==> src/rtl/mult_pkg.sv <==
// mult_pkg: shared definitions for the sequential array multiplier.
//   state_t : controller states (IDLE, BUSY, DONE)
//   prod_w  : product width for a given operand width
//   clog2   : ceiling log2, used to size the row counter
package mult_pkg;

    typedef enum logic [1:0] {
        IDLE = 2'd0,
        BUSY = 2'd1,
        DONE = 2'd2
    } state_t;

    function automatic int prod_w(input int width);
        return 2 * width;
    endfunction

    function automatic int clog2(input int value);
        int r;
        r = 0;
        while ((1 << r) < value) begin
            r = r + 1;
        end
        return r;
    endfunction

endpackage

==> src/rtl/pp_row_adder.sv <==
// pp_row_adder: one combinational ripple row of full-adder cells.
// Ports:
//   pp_row_i    [WIDTH-1:0]  partial-product row (gated multiplicand)
//   acc_slice_i [WIDTH-1:0]  accumulator slice the row is added into
//   carry_i                  carry into bit 0
//   sum_o       [WIDTH-1:0]  sum slice
//   carry_o                  carry out of the top cell
module pp_row_adder
    import mult_pkg::*;
#(
    parameter int WIDTH = 4
) (
    input  logic [WIDTH-1:0] pp_row_i,
    input  logic [WIDTH-1:0] acc_slice_i,
    input  logic             carry_i,
    output logic [WIDTH-1:0] sum_o,
    output logic             carry_o
);

    logic [WIDTH:0] carry;

    assign carry[0] = carry_i;

    for (genvar gi = 0; gi < WIDTH; gi++) begin : g_fa
        assign sum_o[gi]    = pp_row_i[gi] ^ acc_slice_i[gi] ^ carry[gi];
        assign carry[gi+1]  = (pp_row_i[gi] & acc_slice_i[gi])
                            | (carry[gi] & (pp_row_i[gi] ^ acc_slice_i[gi]));
    end

    assign carry_o = carry[WIDTH];

endmodule

==> src/rtl/seq_array_multiplier.sv <==
// seq_array_multiplier: iterative shift-add multiplier, ROWS_PER_CYCLE
// partial-product rows per clock, unsigned or two's-complement per operation.
// Ports:
//   clk, rst              clock, asynchronous active-high reset
//   in_valid/in_ready     operand handshake (accepted only in IDLE)
//   in_a, in_b            multiplicand, multiplier (WIDTH bits)
//   in_signed             1 = two's-complement operands
//   out_valid/out_ready   product handshake (held in DONE)
//   out_product           2*WIDTH-bit product
//   busy                  high while rows are being accumulated
module seq_array_multiplier
    import mult_pkg::*;
#(
    parameter int WIDTH          = 4,
    parameter int ROWS_PER_CYCLE = 1
) (
    input  logic                  clk,
    input  logic                  rst,
    input  logic                  in_valid,
    output logic                  in_ready,
    input  logic [WIDTH-1:0]      in_a,
    input  logic [WIDTH-1:0]      in_b,
    input  logic                  in_signed,
    output logic                  out_valid,
    input  logic                  out_ready,
    output logic [2*WIDTH-1:0]    out_product,
    output logic                  busy
);

    localparam int PROD_W = prod_w(WIDTH);
    localparam int CNT_W  = clog2(WIDTH + 1);
    localparam logic [CNT_W-1:0] CNT_STEP = CNT_W'(ROWS_PER_CYCLE);
    // Counter value at the start of the final BUSY cycle.
    localparam logic [CNT_W-1:0] CNT_LAST = CNT_W'(WIDTH - ROWS_PER_CYCLE);

    state_t             state_q, state_d;
    logic [PROD_W-1:0]  acc_q, acc_d;
    logic [PROD_W-1:0]  prod_q, prod_d;
    logic [WIDTH-1:0]   a_mag_q, a_mag_d;
    logic               neg_q, neg_d;
    logic [CNT_W-1:0]   cnt_q, cnt_d;

    logic [WIDTH-1:0]   a_abs, b_abs;
    logic               neg_in;

    // Magnitudes stay WIDTH bits: -2^(WIDTH-1) negates to 2^(WIDTH-1),
    // which is representable as an unsigned WIDTH-bit value.
    assign a_abs  = (in_signed && in_a[WIDTH-1]) ? -in_a : in_a;
    assign b_abs  = (in_signed && in_b[WIDTH-1]) ? -in_b : in_b;
    assign neg_in = in_signed & (in_a[WIDTH-1] ^ in_b[WIDTH-1]);

    // Accumulator layout: upper half collects row sums, lower half starts
    // holding the multiplier magnitude. Each row shifts right by one, so the
    // current multiplier bit is always at bit 0 and the consumed multiplier
    // bits are replaced by finished low product bits.
    logic [PROD_W-1:0] stage_acc [ROWS_PER_CYCLE+1];

    assign stage_acc[0] = acc_q;

    for (genvar gi = 0; gi < ROWS_PER_CYCLE; gi++) begin : g_row
        logic [WIDTH-1:0] pp_row;
        logic [WIDTH-1:0] sum_slice;
        logic             carry_out;

        assign pp_row = a_mag_q & {WIDTH{stage_acc[gi][0]}};

        pp_row_adder #(
            .WIDTH (WIDTH)
        ) u_row (
            .pp_row_i    (pp_row),
            .acc_slice_i (stage_acc[gi][PROD_W-1:WIDTH]),
            .carry_i     (1'b0),
            .sum_o       (sum_slice),
            .carry_o     (carry_out)
        );

        assign stage_acc[gi+1] = {carry_out, sum_slice, stage_acc[gi][WIDTH-1:1]};
    end

    always_comb begin
        state_d   = state_q;
        acc_d     = acc_q;
        prod_d    = prod_q;
        a_mag_d   = a_mag_q;
        neg_d     = neg_q;
        cnt_d     = cnt_q;
        in_ready  = 1'b0;
        out_valid = 1'b0;
        busy      = 1'b0;

        case (state_q)
            IDLE: begin
                in_ready = 1'b1;
                if (in_valid) begin
                    a_mag_d = a_abs;
                    acc_d   = {{WIDTH{1'b0}}, b_abs};
                    neg_d   = neg_in;
                    cnt_d   = '0;
                    state_d = BUSY;
                end
            end
            BUSY: begin
                busy  = 1'b1;
                acc_d = stage_acc[ROWS_PER_CYCLE];
                cnt_d = cnt_q + CNT_STEP;
                if (cnt_q == CNT_LAST) begin
                    prod_d  = neg_q ? -stage_acc[ROWS_PER_CYCLE]
                                    :  stage_acc[ROWS_PER_CYCLE];
                    state_d = DONE;
                end
            end
            DONE: begin
                out_valid = 1'b1;
                if (out_ready) begin
                    state_d = IDLE;
                end
            end
            default: begin
                state_d = IDLE;
            end
        endcase
    end

    always_ff @(posedge clk or posedge rst) begin
        if (rst) begin
            state_q <= IDLE;
            acc_q   <= '0;
            prod_q  <= '0;
            a_mag_q <= '0;
            neg_q   <= 1'b0;
            cnt_q   <= '0;
        end else begin
            state_q <= state_d;
            acc_q   <= acc_d;
            prod_q  <= prod_d;
            a_mag_q <= a_mag_d;
            neg_q   <= neg_d;
            cnt_q   <= cnt_d;
        end
    end

    assign out_product = prod_q;

endmodule
==> config.mk <==
export PLATFORM = ihp-sg13g2
export DESIGN_NAME = seq_array_multiplier
export DESIGN_NICKNAME = d
export VERILOG_FILES = /design/src/rtl/mult_pkg.sv /design/src/rtl/pp_row_adder.sv /design/src/rtl/seq_array_multiplier.sv
export SDC_FILE = /design/constraint.sdc
export NUM_CORES = 1
export LEC_CHECK = 0
export BUFFER_PORTS_ARGS = -buffer_cell sg13g2_buf_2
export CORE_UTILIZATION = 63
export CTS_BUF_LIST = sg13g2_buf_2
export DETAILED_ROUTE_END_ITERATION = 6
export GPL_TIMING_DRIVEN = 0
export PLACE_DENSITY_LB_ADDON = 0.05
export SYNTH_ARGS = -nofsm -noshare
export SYNTH_HDL_FRONTEND = slang
export SYNTH_SLANG_ARGS = --single-unit
==> constraint.sdc <==
create_clock -name clk -period 2.6 [get_ports clk]
set_input_delay 0.52 -clock clk [delete_from_list [all_inputs] [get_ports clk]]
set_output_delay 0.52 -clock clk [all_outputs]
set_load 0.01 [all_outputs]
* Yosys cells after proc, flatten, opt, wreduce, memory -nomap -nowiden
Cells that the tools add are included.
** Word-level totals
- Register bits after elaboration :: 26
- Latch bits :: 0
- Bits in writable memories :: 0
- Memory bits (read-only) :: 0
- Output and inout bits :: 11
- Word-level logic and storage cells :: 58
- Memories kept :: 0
** Operators by class
- Add/sub/neg operators :: 4
- $mul :: 0
- Div/mod/pow operators :: 0
- $lt $le $gt $ge :: 0
- Eq/ne operators :: 6
- Shift-type cells :: 0
- Muxes and demuxes :: 14
- Bitwise gates (word level) :: 20
- Reduce and logical (&&, ||, !) cells :: 8
** Operators with widths (number)
- $mux 8 :: 2
- $pmux 8 s2 :: 1
- $and 1x1->1 :: 8
- $mux 4 :: 2
- $neg 4->4 :: 2
- $neg 8->8 :: 1
- $xor 1x1->1 :: 8
- $mux 2 :: 3
- $ne 2x2->1 const B :: 3
- $pmux 2 s3 :: 1
- $pmux 3 s2 :: 1
- $reduce_and 2->1 :: 3
- $and 4x4->4 :: 1
- $add 3x1->3 const B :: 1
- $eq 3x2->1 const B :: 1
- $mux 1 :: 3
- $mux 3 :: 1
- $or 1x1->1 :: 3
- $reduce_and 3->1 :: 1
- $eq 2x1->1 const B :: 1
- $eq 2x2->1 const B :: 1
- $logic_and 1x1->1 :: 2
- $logic_not 2->1 :: 1
- $reduce_bool 2->1 :: 1

* Depth between registers and ports, before layout
- Word-level depth :: 10
- Mapped depth :: 8
- Gate-level depth less buffers :: 8

* By module
From an unflattened synthesis, not the netlist that was laid out.
** Unflattened totals
- Cells, all modules :: 164
- Area, all modules :: 2724.9 um^2
** Modules (own cells, without submodules)
- seq_array_multiplier :: instances 1, cells an instance 142, area each 2483.6 um^2, seq. area each 1273.7 um^2
- pp_row_adder :: instances 1, cells an instance 22, area each 241.3 um^2, seq. area each 0.0 um^2

* Least setup slack after synthesis
OpenSTA, ideal clock, no wires.
- Kind :: register to register
- Start point :: register acc_q[4]
- End point :: register prod_q[7], in the netlist out_product[7]
- Library setup time :: 0.119 ns
- Arrival time :: 1.246 ns
- Required time :: 2.481 ns
- Slack :: 1.235 ns
- Cell stages (with the launch flop) :: 8
- Path buffers :: 0
- Cell sequence :: dfrbpq_1 > nand3_1 > and2_1 > mux2_1 > a221oi_1 > nand4_1 > mux2_1 > nand2_2
** On the way
- Longest elaborated chain between the ends :: 9
- Elaborated cells between the ends (all ways) :: 13
- Classes of those cells :: add/sub: 1; mux: 1; bitwise: 11
** RTL lines
- start: declaration :: line seq_array_multiplier.sv:37 : logic [PROD_W-1:0] acc_q, acc_d;
- start signal: assignment :: line seq_array_multiplier.sv:127 : acc_q <= '0;
- start signal: assignment :: line seq_array_multiplier.sv:134 : acc_q <= acc_d;
- $and 1x1->1 :: line pp_row_adder.sv:26 : assign carry[gi+1] = (pp_row_i[gi] & acc_slice_i[gi])
- $and 1x1->1 :: line pp_row_adder.sv:27 : | (carry[gi] & (pp_row_i[gi] ^ acc_slice_i[gi]));
- $or 1x1->1 :: line pp_row_adder.sv:27
- $and 1x1->1 :: line pp_row_adder.sv:27
- $or 1x1->1 :: line pp_row_adder.sv:27
- $and 1x1->1 :: line pp_row_adder.sv:27
- $or 1x1->1 :: line pp_row_adder.sv:27
- $neg 8->8 :: line seq_array_multiplier.sv:107 : prod_d = neg_q ? -stage_acc[ROWS_PER_CYCLE]
- $mux 8 * :: line seq_array_multiplier.sv:107
- end signal: assignment :: line seq_array_multiplier.sv:135 : prod_q <= prod_d;
- end: declaration :: line seq_array_multiplier.sv:38 : logic [PROD_W-1:0] prod_q, prod_d;
Every way passes the cells marked *; elsewhere a longest branch is shown, timed or not.
A chain may end at the register's enable or synchronous reset.

* Worst setup path after layout
- Start point :: register state_q[0]
- End point :: output port busy
** On the way
- Longest elaborated chain between the ends :: 2
** RTL lines
- start: declaration :: line seq_array_multiplier.sv:36 : state_t state_q, state_d;
- start signal: assignment :: line seq_array_multiplier.sv:133 : state_q <= state_d;
- $eq 2x1->1 :: line seq_array_multiplier.sv:91 : case (state_q)
- $mux 1 :: line seq_array_multiplier.sv:91
- end: declaration :: line seq_array_multiplier.sv:27 : output logic busy
Every way passes these cells.

==> reports/results.ini <==
[drt]
drc = 0
detail_route.wirelength.metal2_um = 2490
detailroute.wirelength.metal4_um = 239
detail_route.vias_per_cell = 6.07
uppermost_layer_routed = Metal4
detail_route.iter0.violations = 115
vias = 1348
metal3_wirelength_um = 2080
antenna_left = 0
routed_wirelength_um = 4810
dr.pass1.iters = 4
avgRoutedWirePerCell_um = 21.7

[power]
power_per_cell_area_mw_per_mm2 = 515
static-leakage-power_uw = 0.0821
peakVddDrop_uv = 5200
totalPowerFinal_uw = 1600

[job]
maxCapViolCount = 0

[timing]
number_of_max_fanout_violations_in_the_final_report = 0
post-route-worst-setup-slack_ns = 0.941
maxClockFrequency_ghz = 0.603
hold_viol = 0
setup_total_negative_slack_ns = 0
grt_setup_unrepaired = false
setup_viol_count_final = 0
period_needed_ns = 1.66
worst_clock_skew_ns = 0.00787
layout_worst_path_cycle_share_pct = 63.8
worst-slew-pin-transition_ns = 0.358
drv_slew = 0
relSlewSlack_pct = 85.7

[die]
dieArea_mm2 = 0.0103
initial_utilization_pct = 65.7
die_width_um = 101
die_height_um = 101
n_tap_cell = 0
fp-row-count = 17
pin_count = 24
core_footprint_mm2 = 0.00423

[synthesis]
count_of_mapped_cells_out_of_synthesis = 184
synthesis.yosys.warnings = 1
synthesis.area_mm2 = 0.00278
mappedNetlistNets = 197
synthDistinctLibCells = 22
postSynthRegisterBits = 26
synth_area_per_cell_um2 = 15.1
synth_seq_area_share_pct = 45.9

[setup_path]
critical_path_class = reg2out
critical_path.max_fanout = 8
worst_setup_startpoint = state_q[0]
worst-endpoint-required_ns = 2.08
timing.critical_path.arrival_ns = 1.14
worstReg2RegStart = a_mag_q[0]
setup.worst_path.start_class = register
worstSetupEndpointType = output port

[layout]
multi_input_area_mm2 = 0.00141
final_cell_mix = nand2_1 (28), buf_2 (28), dfrbpq_1 (26)
antenna-diode-count = 0
area_overhead_vs_synth_pct = 11.6
finalNonFillerCells = 222
area_occupied_by_registers_mm2 = 0.00127
nets = 235
finalInstanceArea_mm2 = 0.00310
layout-drive-gt1-share_pct = 13.5
nFillCells = 211

[clocking]
clock_tree.htree_level_count = 2
cts_buffer_depth = 2
ctsHoldBuffers = 0
clock_tree_from_tritoncts = done
cts.sinks = 26
cts_buffers = 5
cts_resized = 0
clk_transition_reported_paths_ns = 0.08
cts_setup_buffers = 0
root_buffer = buf_2
insertion_delay_ns = 0.20

[run_status]
status = complete, no violations

[grt]
grt_remaining_overflow = 0
antenna_found_initial = 0
grt_usage_pct = 6.91
first_global_vias = 1351
grt_first_pass_wirelength_um = 8140
grt_max_degree = 9

[placement]
final_hpwl_from_detailed_placement_um = 3950
preCtsSetupSlack_ns = 1.01
io_buffers = 23
globalplace.congestion = 0.492
post-place-cells = 215
postPlaceCellArea_mm2 = 0.00304

[min_path]
timing.hold.worst.start = out_product[3]
worstHoldPathType = reg2reg

-- cells by family (layout without fill, tap and decap cells) --
logic type / Yosys count / in the layout / synth area share, %
flops: 26 / 26 / 45.9
simple gates: 76 / 76 / 22.3
buf+inv: 16 / 54 / 3.40
compound gates: 44 / 44 / 16.1
xor+xnor: 15 / 15 / 7.84
mux: 7 / 7 / 4.57
-- layer usage --
metal   vias up  GRT usage, %
Metal1      724             -
Metal2      572          18.2
Metal5        -             0
Metal4        0         0.282
Metal3       52          10.3
-- critical path: stages, from the launching register on --
cell and delay [ns]:
dfrbpq_1 0.19, buf_1 0.08, buf_1 0.15, nand2_1 0.25
inv_1 0.14, buf_2 0.12
-- through the flow --
| stage | hold slack (ns) | util, % |
|---|---|---|
| final | 0.291 | 73.4 |
| after global routing | 0.306 | 73.4 |
| after CTS | 0.294 | 73.4 |
| after detailed placement | 0.275 | 72.0 |
| after global placement | 0.271 | 70.7 |
| after floorplan | 0.277 | - |
-- where the power goes --
group | internal, µW | switching (µW)
clock | 41.0 | 77.3
sequential | 772 | 109
combinational | 270 | 326
-- flip-flops by register name, summed over array words and instances, names as in the netlist --
| name | count |
|---|---|
| cnt_q | 3 |
| state_q | 2 |
| neg_q | 1 |
| a_mag_q | 4 |
| acc_q | 8 |
| out_product | 8 |
-- worst paths after layout --
check | endpoint | slack, ns | cells after the start
max in group asynchronous | out_product[0] | 1.57 | 4
max reg2reg | out_product[6] | 0.96 | 7
min in group asynchronous | acc_q[4] | 0.75 | 3
max | busy | 0.94 | 5
min reg2reg | out_product[3] | 0.29 | 2
min | out_product[3] | 0.29 | 2
-- cell usage after synthesis --
library cell,count,area share (%)
a21o_1,5,2.3
a21oi_1,9,2.9
a221oi_1,4,2.1
a22oi_1,4,1.6
and2_1,5,1.6
buf_1,4,1.0
dfrbpq_1,26,46
inv_1,12,2.4
mux2_1,7,4.6
nand2_1,28,7.3
nand2_2,2,0.78
nand2b_1,4,1.3
nand3_1,7,2.3
nand4_1,1,0.39
nor2_1,15,3.9
nor2b_1,2,0.65
nor3_1,7,2.3
nor4_1,1,0.39
o21ai_1,22,7.2
or2_1,4,1.3
xnor2_1,9,4.7
xor2_1,6,3.1
-- area by class of cell --
cell class / count / share of cell area (%)
multi-input cells: 142 / 45.5
flip-flops and latches: 26 / 41.1
repair buffers: 31 / 8.60
inverters: 12 / 2.11
clock buffers: 5 / 1.46
plain buffers: 4 / 0.936
clock inverters: 2 / 0.351
(Power assumes the default switching activity.)
